<file path="src/rtl/rkey_store_ctrl_if.sv">
// Bundle between the AES key expander, cipher datapath, round-key RAMs and
// rkey_store_ctrl. master = expander/datapath/RAM side, slave = controller.
interface rkey_store_ctrl_if;
  logic         key_start;
  logic [1:0]   key_len;
  logic         rk_valid;
  logic [127:0] rk_data;
  logic         rk_ready;
  logic         key_rdy;
  logic         rd_req;
  logic [3:0]   rd_round;
  logic         rkey_valid;
  logic [127:0] rkey;
  logic         rd_err;
  logic         ram_wr;
  logic [3:0]   ram_wr_addr;
  logic [63:0]  ram_wr_data_hi;
  logic [63:0]  ram_wr_data_lo;
  logic         ram_rd;
  logic [3:0]   ram_rd_addr;
  logic [63:0]  ram_rd_data_hi;
  logic [63:0]  ram_rd_data_lo;

  modport slave (
    input  key_start, key_len, rk_valid, rk_data,
    input  rd_req, rd_round, ram_rd_data_hi, ram_rd_data_lo,
    output rk_ready, key_rdy, rkey_valid, rkey, rd_err,
    output ram_wr, ram_wr_addr, ram_wr_data_hi, ram_wr_data_lo,
    output ram_rd, ram_rd_addr
  );

  modport master (
    output key_start, key_len, rk_valid, rk_data,
    output rd_req, rd_round, ram_rd_data_hi, ram_rd_data_lo,
    input  rk_ready, key_rdy, rkey_valid, rkey, rd_err,
    input  ram_wr, ram_wr_addr, ram_wr_data_hi, ram_wr_data_lo,
    input  ram_rd, ram_rd_addr
  );
endinterface

</file>
<file path="src/rtl/rkey_store_ctrl.sv">
// Round-key store controller: writes 11/13/15 round keys into hi/lo RAMs,
// then serves 2-cycle-latency reads. Ports: clk, rst, bus (slave modport).
module rkey_store_ctrl (
  input logic             clk,
  input logic             rst,
  rkey_store_ctrl_if.slave bus
);
  typedef enum logic [1:0] {IDLE, LOAD, READY} state_e;

  state_e       state_q, state_d;
  logic [3:0]   nr_q, nr_d;
  logic [3:0]   wr_cnt_q, wr_cnt_d;
  logic [1:0]   vld_q, err_q;
  logic [127:0] rkey_q;
  logic         wr_fire, last_wr;
  logic         rd_acc, rd_rej;

  function automatic logic [3:0] nr_of(input logic [1:0] len);
    logic [3:0] n;
    unique case (len)
      2'd0:    n = 4'd10;
      2'd1:    n = 4'd12;
      default: n = 4'd14;
    endcase
    return n;
  endfunction

  assign bus.key_rdy    = (state_q == READY);
  assign bus.rkey_valid = vld_q[1];
  assign bus.rd_err     = err_q[1];
  assign bus.rkey       = rkey_q;

  always_comb begin
    state_d  = state_q;
    nr_d     = nr_q;
    wr_cnt_d = wr_cnt_q;

    bus.rk_ready = (state_q == LOAD) & ~bus.key_start;
    wr_fire      = bus.rk_valid & bus.rk_ready;
    last_wr      = wr_fire & (wr_cnt_q == nr_q);

    bus.ram_wr         = wr_fire;
    bus.ram_wr_addr    = wr_cnt_q;
    bus.ram_wr_data_hi = bus.rk_data[127:64];
    bus.ram_wr_data_lo = bus.rk_data[63:0];

    rd_acc = bus.rd_req & bus.key_rdy
           & (bus.rd_round <= nr_q) & ~bus.key_start;
    rd_rej = bus.rd_req & ~rd_acc;

    bus.ram_rd      = rd_acc;
    bus.ram_rd_addr = bus.rd_round;

    if (bus.key_start) begin
      state_d  = LOAD;
      nr_d     = nr_of(bus.key_len);
      wr_cnt_d = 4'd0;
    end else if (last_wr) begin
      // counter parks on nr; no further writes leave READY
      state_d = READY;
    end else if (wr_fire) begin
      wr_cnt_d = wr_cnt_q + 4'd1;
    end
  end

  always_ff @(posedge clk) begin
    if (rst) begin
      state_q  <= IDLE;
      nr_q     <= 4'd10;
      wr_cnt_q <= 4'd0;
      vld_q    <= 2'b00;
      err_q    <= 2'b00;
      rkey_q   <= '0;
    end else begin
      state_q  <= state_d;
      nr_q     <= nr_d;
      wr_cnt_q <= wr_cnt_d;
      vld_q    <= {vld_q[0], rd_acc};
      err_q    <= {err_q[0], rd_rej};
      // RAM output is valid the cycle after the accepted request
      if (vld_q[0]) begin
        rkey_q <= {bus.ram_rd_data_hi, bus.ram_rd_data_lo};
      end
    end
  end
endmodule
</file>
<file path="src/flat_wrapper.sv">
// flat-port wrapper written by rule: the top's interface ports become plain ports
module rkey_store_ctrl_flat 
  (clk, rst, bus_key_start, bus_key_len, bus_rk_valid, bus_rk_data, bus_rd_req, bus_rd_round, bus_ram_rd_data_hi, bus_ram_rd_data_lo, bus_rk_ready, bus_key_rdy, bus_rkey_valid, bus_rkey, bus_rd_err, bus_ram_wr, bus_ram_wr_addr, bus_ram_wr_data_hi, bus_ram_wr_data_lo, bus_ram_rd, bus_ram_rd_addr);
  rkey_store_ctrl_if bus_i ();
  input logic clk;
  input logic rst;
  input wire logic [$bits(bus_i.key_start)-1:0] bus_key_start;
  input wire logic [$bits(bus_i.key_len)-1:0] bus_key_len;
  input wire logic [$bits(bus_i.rk_valid)-1:0] bus_rk_valid;
  input wire logic [$bits(bus_i.rk_data)-1:0] bus_rk_data;
  input wire logic [$bits(bus_i.rd_req)-1:0] bus_rd_req;
  input wire logic [$bits(bus_i.rd_round)-1:0] bus_rd_round;
  input wire logic [$bits(bus_i.ram_rd_data_hi)-1:0] bus_ram_rd_data_hi;
  input wire logic [$bits(bus_i.ram_rd_data_lo)-1:0] bus_ram_rd_data_lo;
  output wire logic [$bits(bus_i.rk_ready)-1:0] bus_rk_ready;
  output wire logic [$bits(bus_i.key_rdy)-1:0] bus_key_rdy;
  output wire logic [$bits(bus_i.rkey_valid)-1:0] bus_rkey_valid;
  output wire logic [$bits(bus_i.rkey)-1:0] bus_rkey;
  output wire logic [$bits(bus_i.rd_err)-1:0] bus_rd_err;
  output wire logic [$bits(bus_i.ram_wr)-1:0] bus_ram_wr;
  output wire logic [$bits(bus_i.ram_wr_addr)-1:0] bus_ram_wr_addr;
  output wire logic [$bits(bus_i.ram_wr_data_hi)-1:0] bus_ram_wr_data_hi;
  output wire logic [$bits(bus_i.ram_wr_data_lo)-1:0] bus_ram_wr_data_lo;
  output wire logic [$bits(bus_i.ram_rd)-1:0] bus_ram_rd;
  output wire logic [$bits(bus_i.ram_rd_addr)-1:0] bus_ram_rd_addr;
  assign bus_i.key_start = bus_key_start;
  assign bus_i.key_len = bus_key_len;
  assign bus_i.rk_valid = bus_rk_valid;
  assign bus_i.rk_data = bus_rk_data;
  assign bus_i.rd_req = bus_rd_req;
  assign bus_i.rd_round = bus_rd_round;
  assign bus_i.ram_rd_data_hi = bus_ram_rd_data_hi;
  assign bus_i.ram_rd_data_lo = bus_ram_rd_data_lo;
  assign bus_rk_ready = bus_i.rk_ready;
  assign bus_key_rdy = bus_i.key_rdy;
  assign bus_rkey_valid = bus_i.rkey_valid;
  assign bus_rkey = bus_i.rkey;
  assign bus_rd_err = bus_i.rd_err;
  assign bus_ram_wr = bus_i.ram_wr;
  assign bus_ram_wr_addr = bus_i.ram_wr_addr;
  assign bus_ram_wr_data_hi = bus_i.ram_wr_data_hi;
  assign bus_ram_wr_data_lo = bus_i.ram_wr_data_lo;
  assign bus_ram_rd = bus_i.ram_rd;
  assign bus_ram_rd_addr = bus_i.ram_rd_addr;
  rkey_store_ctrl u_core (.clk(clk), .rst(rst), .bus(bus_i));
endmodule
</file>
<file path="config.mk">
export PLATFORM = ihp-sg13g2
export DESIGN_NAME = rkey_store_ctrl_flat
export DESIGN_NICKNAME = d
export VERILOG_FILES = /design/src/rtl/rkey_store_ctrl_if.sv /design/src/rtl/rkey_store_ctrl.sv /design/src/flat_wrapper.sv
export SDC_FILE = /design/constraint.sdc
export NUM_CORES = 1
export LEC_CHECK = 0
export BUFFER_PORTS_ARGS = -buffer_cell sg13g2_buf_2
export CORE_MARGIN = 20
export CORE_UTILIZATION = 40
export CTS_CLUSTER_SIZE = 8
export DETAILED_ROUTE_END_ITERATION = 8
export MAX_ROUTING_LAYER = Metal4
export PLACE_DENSITY = 0.77
export SETUP_SLACK_MARGIN = 0.15
export SYNTH_ARGS = -nofsm -noshare
export SYNTH_HDL_FRONTEND = slang
export SYNTH_SLANG_ARGS = --single-unit
</file>
<file path="constraint.sdc">
create_clock -name clk -period 1 [get_ports clk]
set_clock_uncertainty 0.05 [all_clocks]
set_input_delay 0 -clock clk [delete_from_list [all_inputs] [get_ports clk]]
set_output_delay 0 -clock clk [all_outputs]
set_load 0.02 [all_outputs]
</file>
# == Yosys cells after proc, flatten, opt, wreduce, memory -nomap -nowiden ==
# Index checks and enable logic that the tools add are counted.
# op_classes
add_sub_neg,1
order_cmp,1
n_eq_ne,4
n_mux,3
bitwise,10
reduce_logical,4
# op_table
operator,n
1-bit AND,7
3-bit case mux with 2 select lines,1
4-bit by 1-bit adder with 4-bit output (second input constant),1
2-bit by 1-bit == test with 1-bit output (second input constant),2
4-bit == test,1
4-bit less-or-equal comparator,1
1-bit NOT,3
2-bit == test (second input constant),1
2-bit logical NOT,1
1-bit 2-to-1 mux,2
2-bit AND reduction,1
2-bit nonzero test,1
2-bit OR reduction,1
# totals
reg_bits,142
in_bits,267
out_inout_bits,270
word_cells,30

# == Logic depth before layout (Yosys ltp) ==
# Gate-level depths: netlist of the first run.
# depth
depth_word,6
depth_mapped,5
ltp_nobuf,4

# == Least setup slack after synthesis of the first run ==
# Ideal clock, no wire load.
# synth_timing
path_kind,reg-to-reg
start,"reg u_core.wr_cnt_q[1], in the netlist u_core.bus.ram_wr_addr[1]"
end,reg u_core.state_q[0]
setup_ns,0.120
arrival_time_ns,0.689
required_time_ns,0.830
slack_ns,0.141
path_stages_with_launch,5
n_path_buf,0
period_less_slack_ns,0.859
path_cell_list,dfrbpq_1 -> xor2_1 -> nor4_2 -> a21oi_1 -> nand2b_1
# synth_via
elab_chain_len,3
# synth_lines
element,line,text
start: declaration,rkey_store_ctrl.sv:12,"logic [3:0] wr_cnt_q, wr_cnt_d;"
start signal: assignment,rkey_store_ctrl.sv:77,wr_cnt_q <= wr_cnt_d;
4-bit == test,rkey_store_ctrl.sv:40,last_wr = wr_fire & (wr_cnt_q == nr_q);
1-bit AND,rkey_store_ctrl.sv:40,
2-bit nonzero test (no line),n/a,
end signal: assignment,rkey_store_ctrl.sv:75,state_q <= state_d;
end: declaration,rkey_store_ctrl.sv:10,"state_e state_q, state_d;"
# Every way passes these cells.
# A chain may end at the register's enable or synchronous reset.

# == Worst setup path in the final report of the first run ==
# layout_timing
start,reg u_core.nr_q[2]
end,out bus_ram_rd
# layout_via
elab_chain_len,3
# layout_lines
element,line,text
start: declaration,rkey_store_ctrl.sv:11,"logic [3:0] nr_q, nr_d;"
start signal: assignment,rkey_store_ctrl.sv:76,nr_q <= nr_d;
4-bit less-or-equal comparator,rkey_store_ctrl.sv:48,& (bus.rd_round <= nr_q) & ~bus.key_start;
1-bit AND (2 in series),rkey_store_ctrl.sv:48,
end: declaration,flat_wrapper.sv:24,output wire logic [$bits(bus_i.ram_rd)-1:0] bus_ram_rd;
# Every way passes these cells.

==> flow_summary.toml, run 1 <==
[sta]
rsz0062_at_grt = "yes"
finalSetupViolCount = 6
achievable-frequency_mhz = 850
maxSlewHeadroom_pct = 90.1
finalMaxSlewViolations = 0
fin_crit_ns = 1.18
drv_fanout = 1
setup_slack_ns = -0.177
tightest_slew_ns = 0.248
finalCritPeriodShare_pct = 118
finalHoldViolCount = 0

[setup_path]
cp-startpoint = "u_core.nr_q[2]"
cpMaxStageDelayCell = "and4_1"
critPathMaxStageDelay_ns = 0.23
path_max_fanout = 3
cp.depth = 4
required_ns = 0.95
startpoint_type = "register"
crit_end = "bus_ram_rd"
crit_buf_inv = 1
crit_family = "simple AND/OR/NAND/NOR gates"
reg2reg_to = "u_core.vld_q[0]"
arrival_ns = 1.13
end_kind = "primary output"
ff2ff_path_depth = 9
r2r_start = "u_core.nr_q[2]"
rrSetupSlack_ns = -0.17
crit_type = "register to primary output"
crit_chain = "a221oi_1, o21ai_1, and4_1, buf_8"

[clocking]
cts_made_buffers = 49
clkSinkCount = 140
worstSkewPairLatency_ns = 0.37
root_buffer = "buf_8"
clk_pin_slew_ns = 0.03
cts_tree = "built"
cts_buffer_depth = 3
htreeDepth = 5

[floorplan]
nWellTaps = 0
core-area_sq_mm = 0.0296
start_util_pct = 41.1
dieArea_sq_mm = 0.0460
die_w_um = 215
rows = 45
die_h_um = 215
io_pins = 537

[logic_synthesis]
ys.warnings.count = 1
netlist_area_sq_mm = 0.0122
ys_seq_area_share_pct = 56.3
netlist_instances = 754
avgSynthCellArea_sq_um = 16.2
yosysUniqueCellTypes = 28
ys_ff_latch = 140

[route]
wire_per_inst_um = 38.4
drtAntennaViolNets = 0
dr.pass1.iters = 5
drt_iter0_drc = 748
wl_um = 54900
vias_per_cell = 5.69
drc = 0
vias = 8149

[min_path]
worstHoldPathType = "input pin to primary output"

[placed_design]
io_buffers = 280
gp_congestion = 0.744
dp.cells = 1085
dpl_worst_slack_ns = 0.0930
dpl.hpwl_um = 26000

[global_routing]
grt_antenna_before_repair = 1
track_usage_pct = 17.8
grt_pass1_wl_um = 64500
grt_max_degree = 17
grt_pass1_vias = 7599
gr-total-overflow = 0

[outcome]
failed_checks = "max-fanout violations, negative setup slack"
status = "complete, but fails checks"

[power]
p_total_w = 0.0159
ir_worst_vdd_uv = 21700
power-per-cell-area_mw_per_mm2 = 683
p_leak_nw = 720

[layout]
multi_input_comb_area_sq_mm = 0.00419
nFillCells = 958
layout.cells.non_filler = 1431
fin_util_pct = 78.4
regArea_sq_mm = 0.00687
area_delta_synth_final_pct = 90.8
final_net_count = 1687
drive_gt1_share_pct = 35.0

[job]
drv_cap = 0
-- Yosys cell counts --
library cell    n  share of area [%]
xor2_1          4               0.48
a21oi_1       131                9.8
inv_1           2              0.089
tiehi           1              0.060
or2_1           1              0.074
nor2_2          1              0.089
buf_2           9               0.67
buf_8           4               0.77
nor2b_1         4               0.30
o21ai_1         2               0.15
nand2_1       129                7.7
nand2b_2        1               0.12
buf_4          25                3.0
nand2b_1      134                 10
nor2b_2         1               0.10
nor4_2          1               0.18
nand3b_1        1               0.10
and2_1          1              0.074
dfrbpq_1      140                 56
nor2_1          9               0.54
nand3_1         2               0.15
inv_2           1              0.060
a221oi_1        1               0.12
and4_1          2               0.24
xnor2_1         2               0.24
buf_1         140                8.3
nand4_1         1              0.089
nor3_1          4               0.30
-- final cells by class --
type	count	area share, %
tie	140	4.37
sequential	140	29.6
inverter	3	0.0781
antenna	1	0.0234
clock buffer	49	6.47
multi-input combinational	432	18.0
clock inverter	12	0.281
timing repair buffer	654	41.2
-- flip-flops by register name, indices dropped and copies added, names as in the netlist --
signal                  cells
u_core.nr_q                 2
u_core.vld_q                2
u_core.bus.rkey           128
u_core.err_q                2
u_core.state_q              2
u_core.bus.ram_wr_addr      4
-- cells by family (layout without fill, tap and decap cells) --
kind of cell              after synthesis  count (layout)  share of synthesized area [%]
and+or+nand+nor                       292             292                           20.0
buffers and inverters                 181             718                           12.9
DFF                                   140             140                           56.3
AOI/OAI and AO/OA                     134             134                           10.0
xor gates and xnor gates                6               6                          0.715
other                                   1             141                         0.0596
-- how the worst min path moves through the flow --
stage                                from  cells after the start                     end  slack [ns]
global placement          bus_rk_data[17]                      0  bus_ram_wr_data_lo[17]       -0.05
finish                    bus_rd_round[3]                      2      bus_ram_rd_addr[3]        0.12
CTS                       bus_rk_data[65]                      0   bus_ram_wr_data_hi[1]       -0.05
global route        bus_ram_rd_data_hi[5]                      4     u_core.bus.rkey[69]        0.12
floorplan                    bus_rk_valid                      2              bus_ram_wr        0.04
detailed placement        bus_rk_data[17]                      0  bus_ram_wr_data_lo[17]       -0.05
-- routing by layer --
layer,GRT usage (%),wire length (um)
Metal2,33.1,29300
Metal5,-,0
Metal4,0.931,3790
Metal3,18.9,21800
-- placed cells by master (no fill, tap or decap), types with 3 or more instances in the layout --
master / n
buf_16: 59
dfrbpq_2: 6
dlygate4sd3_1: 262
a21oi_2: 52
tiehi: 140
nor2_1: 8
nand2_1: 101
nor2b_2: 3
nand2b_1: 128
nand2b_2: 7
buf_1: 42
buf_2: 288
a21oi_1: 79
inv_1: 14
xor2_1: 4
nand2_2: 28
buf_8: 50
dfrbpq_1: 134
-- metrics by stage --
| step | TNS (ns) | hold WS, ns | instance area, sq um |
|---|---|---|---|
| 3_5_place_dp | 0 | -0.0499 | 15000 |
| 4_1_cts | -0.395 | -0.0487 | 20600 |
| 3_3_place_gp | 0 | -0.0499 | 15000 |
| 2_1_floorplan | 0 | 0.0351 | 13200 |
| 5_1_grt | -0.995 | 0.119 | 23200 |
| 6_report | -0.553 | 0.123 | 23200 |
-- worst reg2reg max path, delay by kind of cell (launching register included) --
kind	cells	stage delay, ns
AO/OA/AOI/OAI	2	0.22
buffers and inverters	6	0.43
flip-flops	1	0.19
AND/OR/NAND/NOR	1	0.15
-- report_power, final --
| part | total (W) | switching, W | internal (W) |
|---|---|---|---|
| sequential | 0.00760 | 0.00000655 | 0.00760 |
| combinational | 0.00137 | 0.000611 | 0.000759 |
| clock | 0.00691 | 0.00214 | 0.00478 |
-- timing repair --
| action | CTS | global route |
|---|---|---|
| setup buffers | 11 | 10 |
| resized for setup | 23 | 235 |
| setup endpoints to repair | 67 | 111 |
| endpoints found under the hold margin | 267 | 33 |
| hold buffers | 232 | 33 |
| pin swaps | 7 | 104 |
Note: power is estimated with default switching activity, not from simulation.
==> inputs of run 2 (changes only) <==
--- a/config.mk
+++ b/config.mk
@@ -12,6 +12,7 @@
 export DETAILED_ROUTE_END_ITERATION = 8
 export MAX_ROUTING_LAYER = Metal4
 export PLACE_DENSITY = 0.77
+export RECOVER_POWER = 25
 export SETUP_SLACK_MARGIN = 0.15
 export SYNTH_ARGS = -nofsm -noshare
 export SYNTH_HDL_FRONTEND = slang
==> run 2 against run 1 <==
Setup slack better by 0.0068 ns; via count down 0.15%; the run still ends with max-fanout violations, negative setup slack unresolved; die area unchanged; sequential power about the same.
==> flow_summary.toml, run 2 (synthesized netlist as in run 1, its figures left out) <==
[min_path]
min_delay_path_depth = 3
hp-start = "bus_key_start"
worst_hold_path.endpoint = "bus_rk_ready"
worstHoldPathType = "input pin to primary output"

[global_routing]
grt_antenna_before_repair = 1
grt_pass1_vias = 7599
grt_max_degree = 17
gr-total-overflow = 0
grt_pass1_wl_um = 64500
track_usage_pct = 17.8

[route]
vias_per_cell = 5.69
drt_iter0_drc = 720
vias = 8137
drtAntennaViolNets = 0
dr.pass1.iters = 5
wire_per_inst_um = 38.3
drc = 0
wl_um = 54800

[layout]
area_delta_synth_final_pct = 90.7
nFillCells = 961
layout.cells.non_filler = 1431
final_net_count = 1687
layout_commonest_cell = "buf_2"
fin_area_sq_mm = 0.0232
regArea_sq_mm = 0.00687
multi_input_comb_area_sq_mm = 0.00419
largest_register_ff_count = 128
final_cell_mix = "buf_2 (284), dlygate4sd3_1 (262), tiehi (140)"
fin_util_pct = 78.4
drive_gt1_share_pct = 34.7

[clocking]
cts_tree = "built"
cts_buffer_depth = 3
htreeDepth = 5
worstSkewPairLatency_ns = 0.37
clk_pin_slew_ns = 0.03
clkSinkCount = 140
cts_made_buffers = 49
root_buffer = "buf_8"

[sta]
achievable-frequency_mhz = 855
setup_slack_ns = -0.170
maxSlewHeadroom_pct = 90.2
finalCritPeriodShare_pct = 117
finalSetupViolCount = 6
fin_crit_ns = 1.17
tightest_slew_ns = 0.244
finalHoldViolCount = 0
rsz0062_at_grt = "yes"
drv_fanout = 1
finalMaxSlewViolations = 0
holdWs_ns = 0.137

[setup_path]
path_max_fanout = 3
end_kind = "register"
r2r_start = "u_core.nr_q[2]"
crit_type = "register to register"
rrSetupSlack_ns = -0.17
cpMaxStageDelayCell = "dfrbpq_2"
arrival_ns = 1.36
path_common_cell = "buf_1"
reg2reg_to = "u_core.vld_q[0]"
crit_chain = "a221oi_1, o21ai_1, buf_1, buf_1, buf_1, buf_1, buf_1, buf_2, and4_1"
ff2ff_path_depth = 9
required_ns = 1.19
critPathMaxStageDelay_ns = 0.19
startpoint_type = "register"

[floorplan]
io_pins = 537
start_util_pct = 41.1
rows = 45
nWellTaps = 0
core-area_sq_mm = 0.0296
die_w_um = 215
dieArea_sq_mm = 0.0460
die_h_um = 215

[placed_design]
post_dp_cell_area_sq_mm = 0.0150
dp.cells = 1085
io_buffers = 280
dpl.hpwl_um = 26000
gp_congestion = 0.744

[power]
p_leak_nw = 720
ir_worst_vdd_uv = 21600
p_total_w = 0.0159
power-per-cell-area_mw_per_mm2 = 683

[outcome]
status = "complete, but fails checks"
failed_checks = "max-fanout violations, negative setup slack"

[job]
drv_cap = 0
[run 2: metrics by stage]
step / worst slack (ns) / TNS (ns)
6_report: -0.170 / -0.531
5_1_grt: -0.232 / -0.995
4_1_cts: -0.177 / -0.395
3_5_place_dp: 0.0930 / 0
3_3_place_gp: 0.120 / 0
2_1_floorplan: 0.181 / 0
[run 2: worst max path at each step]
stage | startpoint | end | slack, ns | depth (start not counted)
detailed placement | u_core.vld_q[0] | u_core.bus.rkey[78] | 0.09 | 5
floorplan | u_core.bus.ram_wr_addr[2] | u_core.state_q[0] | 0.18 | 4
global placement | u_core.vld_q[0] | u_core.bus.rkey[64] | 0.12 | 5
global route | u_core.nr_q[2] | bus_ram_rd | -0.23 | 4
finish | u_core.nr_q[2] | u_core.vld_q[0] | -0.17 | 9
CTS | u_core.nr_q[2] | bus_ram_rd | -0.18 | 4
[run 2: cell type report]
type	instances	share of cell area, %
Inverter	3	0.0781
Tie cell	140	4.37
Sequential cell	140	29.6
Clock inverter	12	0.281
Antenna cell	1	0.0234
Multi-Input combinational cell	432	18.0
Timing Repair Buffer	654	41.2
Clock buffer	49	6.47
[run 2: critical path: cells and delay by family (launching register included)]
family          cells  cell delay [ns]
compound gates      2             0.22
buf+inv             6             0.43
flops               1             0.19
simple gates        1             0.15
[run 2: per-layer routing]
layer	vias up	routed length, um	track usage, %
Metal3	482	21700	18.9
Metal4	0	3880	0.931
Metal2	4049	29200	33.1
Metal1	3606	-	-
Metal5	-	0	-
[run 2: power breakdown]
part	total, W	switching (W)	internal, W
clock network	0.00691	0.00214	0.00478
registers	0.00760	0.00000656	0.00760
logic	0.00137	0.000610	0.000757
[run 2: repair_timing]
action / in CTS / in global routing
endpoints found under the setup margin: 67 / 111
pin swaps: 7 / 104
resized for setup: 23 / 235
endpoints found under the hold margin: 267 / 33
hold buffers: 232 / 33
gates cloned: 0 / 0
setup buffers: 11 / 10
==> inputs of run 3 (changes only) <==
--- a/config.mk
+++ b/config.mk
@@ -6,6 +6,7 @@
 export NUM_CORES = 1
 export LEC_CHECK = 0
 export BUFFER_PORTS_ARGS = -buffer_cell sg13g2_buf_2
+export CORE_ASPECT_RATIO = 1.75
 export CORE_MARGIN = 20
 export CORE_UTILIZATION = 40
 export CTS_CLUSTER_SIZE = 8
==> run 3 against run 2 <==
The flow still finishes with violations (max-fanout violations, negative setup slack); critical path depth fell by 5; setup slack improved by 0.045 ns; highest routed layer unchanged; fmax rose by 4.0%; global-route usage fell by 0.52 points.
==> flow_summary.toml, run 3 (synthesized netlist as in run 1, its figures left out) <==
[power]
ir_worst_vdd_uv = 12700
p_comb_share_pct = 8.5
power-per-cell-area_mw_per_mm2 = 672
switching_share_pct = 17.2
p_leak_nw = 725
p_int_w = 0.0131
seqPwrFrac_pct = 47.9
power_frac_clock_pct = 43.6
p_switching_w = 0.00273

[clocking]
root_buffer = "buf_8"
htreeDepth = 5
cts_made_buffers = 49
cts_tree = "built"
worstSkewPairLatency_ns = 0.37
clk_pin_slew_ns = 0.03
cts_buffer_depth = 3
clkSinkCount = 140

[min_path]
hp-start = "bus_rd_round[2]"
worstHoldPathType = "input pin to register"
min_delay_path_depth = 7
worst_hold_path.endpoint = "u_core.err_q[0]"

[route]
drc = 0
dr.pass1.iters = 5
drt_iter0_drc = 605
vias_per_cell = 5.56
wl_um = 51700
drtAntennaViolNets = 0
vias = 7944
wire_per_inst_um = 36.2

[setup_path]
arrival_ns = 1.07
path_max_fanout = 4
startpoint_type = "register"
crit_type = "register to primary output"
rrSetupSlack_ns = 0.04
required_ns = 0.95
end_kind = "primary output"
r2r_start = "u_core.vld_q[0]"
ff2ff_path_depth = 6
reg2reg_to = "u_core.bus.rkey[45]"

[outcome]
failed_checks = "max-fanout violations, negative setup slack"
status = "complete, but fails checks"

[sta]
holdWs_ns = 0.0852
finalSetupViolCount = 3
finalHoldViolCount = 0
finalCritPeriodShare_pct = 112
fin_tns_setup_ns = -0.182
setup_slack_ns = -0.124
tightest_slew_ns = 0.285
achievable-frequency_mhz = 889
finalMaxSlewViolations = 0
rsz0062_at_grt = "yes"
drv_fanout = 1
maxSlewHeadroom_pct = 88.7
fin_crit_ns = 1.12

[layout]
layout_commonest_cell = "buf_2"
fin_util_pct = 79.1
final_net_count = 1687
largest_register_ff_count = 128
final_cell_mix = "buf_2 (281), dlygate4sd3_1 (265), tiehi (140)"
antennaDiodeCount = 0
area_delta_synth_final_pct = 93.7
drive_gt1_share_pct = 35.3

[floorplan]
io_pins = 537
die_h_um = 271
nWellTaps = 0
die_w_um = 172
core-area_sq_mm = 0.0298
start_util_pct = 40.9
rows = 60
dieArea_sq_mm = 0.0466

[global_routing]
gr-total-overflow = 0
grt_antenna_before_repair = 0
track_usage_pct = 17.2
grt_max_degree = 17
grt_pass1_wl_um = 62800
grt_pass1_vias = 7518

[placed_design]
dpl_worst_slack_ns = -0.0596
gp_congestion = 0.696
dpl.hpwl_um = 25000
io_buffers = 280

[job]
drv_cap = 0
-- run 3: cell count changes in the layout (fill, tap and decap cells not counted), moves of 2 or more --
| cell | change |
|---|---|
| buf_1 | -10 |
| buf_16 | +8 |
| dfrbpq_2 | +2 |
| nand2_1 | +11 |
| dlygate4sd3_1 | +3 |
| buf_2 | -3 |
| dfrbpq_1 | -2 |
| a21oi_2 | +11 |
| a21oi_1 | -11 |
| buf_8 | +2 |
| nand2_2 | -11 |
-- run 3: power groups by stage --
stage | clock (W) | sequential [W] | combinational, W
2_1_floorplan | 0 | 0.00766 | 0.000408
3_3_place_gp | 0 | 0.00766 | 0.000381
3_5_place_dp | 0 | 0.00766 | 0.000383
4_1_cts | 0.00693 | 0.00760 | 0.00110
5_1_grt | 0.00726 | 0.00760 | 0.00141
6_report | 0.00691 | 0.00760 | 0.00135
-- run 3: worst max path at each step --
| stage | startpoint | endpoint | slack, ns | depth (start not counted) |
|---|---|---|---|---|
| after floorplan | u_core.bus.ram_wr_addr[2] | u_core.state_q[0] | 0.18 | 4 |
| after global routing | u_core.nr_q[2] | bus_ram_rd | -0.20 | 4 |
| final | u_core.nr_q[2] | bus_ram_rd | -0.12 | 4 |
| after CTS | u_core.nr_q[2] | bus_ram_rd | -0.12 | 4 |
| after global placement | u_core.nr_q[2] | u_core.vld_q[0] | 0.12 | 3 |
| after detailed placement | u_core.vld_q[0] | u_core.bus.rkey[90] | -0.06 | 6 |
-- run 3: cell type report --
type	count	area, sq um
inverter	3	18.1
clock inverter	12	65.3
fill	931	6220
sequential	140	6870
tie	140	1020
clock buffer	49	1500
multi-input combinational	432	4200
timing repair buffer	654	9930
-- run 3: routing by layer --
metal / track usage [%] / wire [um] / vias up / share of wire [%]
Metal1: - / - / 3610 / -
Metal2: 31.4 / 26600 / 3941 / 51
Metal3: 18.1 / 22000 / 393 / 43
Metal4: 1.96 / 3070 / 0 / 5.9
Metal5: - / 0 / - / 0
-- run 3: timing repair --
action | CTS | global route
resized for setup | 78 | 192
endpoints found under the hold margin | 267 | 56
gates cloned | 0 | 0
endpoints found under the setup margin | 79 | 119
pin swaps | 38 | 85
hold buffers | 231 | 36
setup buffers | 9 | 14
-- run 3: per-stage QoR --
| stage | std cells | power (W) | cell area [sq um] |
|---|---|---|---|
| after floorplan | 893 | 0.00807 | 13200 |
| after global placement | 1079 | 0.00804 | 15000 |
| after detailed placement | 1081 | 0.00805 | 15000 |
| after CTS | 1382 | 0.0156 | 21100 |
| after global routing | 1430 | 0.0163 | 23600 |
| final | 1430 | 0.0159 | 23600 |
-- run 3: worst max-delay path: stages, from the launching register on --
cell and delay, ns:
dfrbpq_2 0.20, a221oi_1 0.09, o21ai_1 0.13, and4_1 0.19, buf_8 0.09
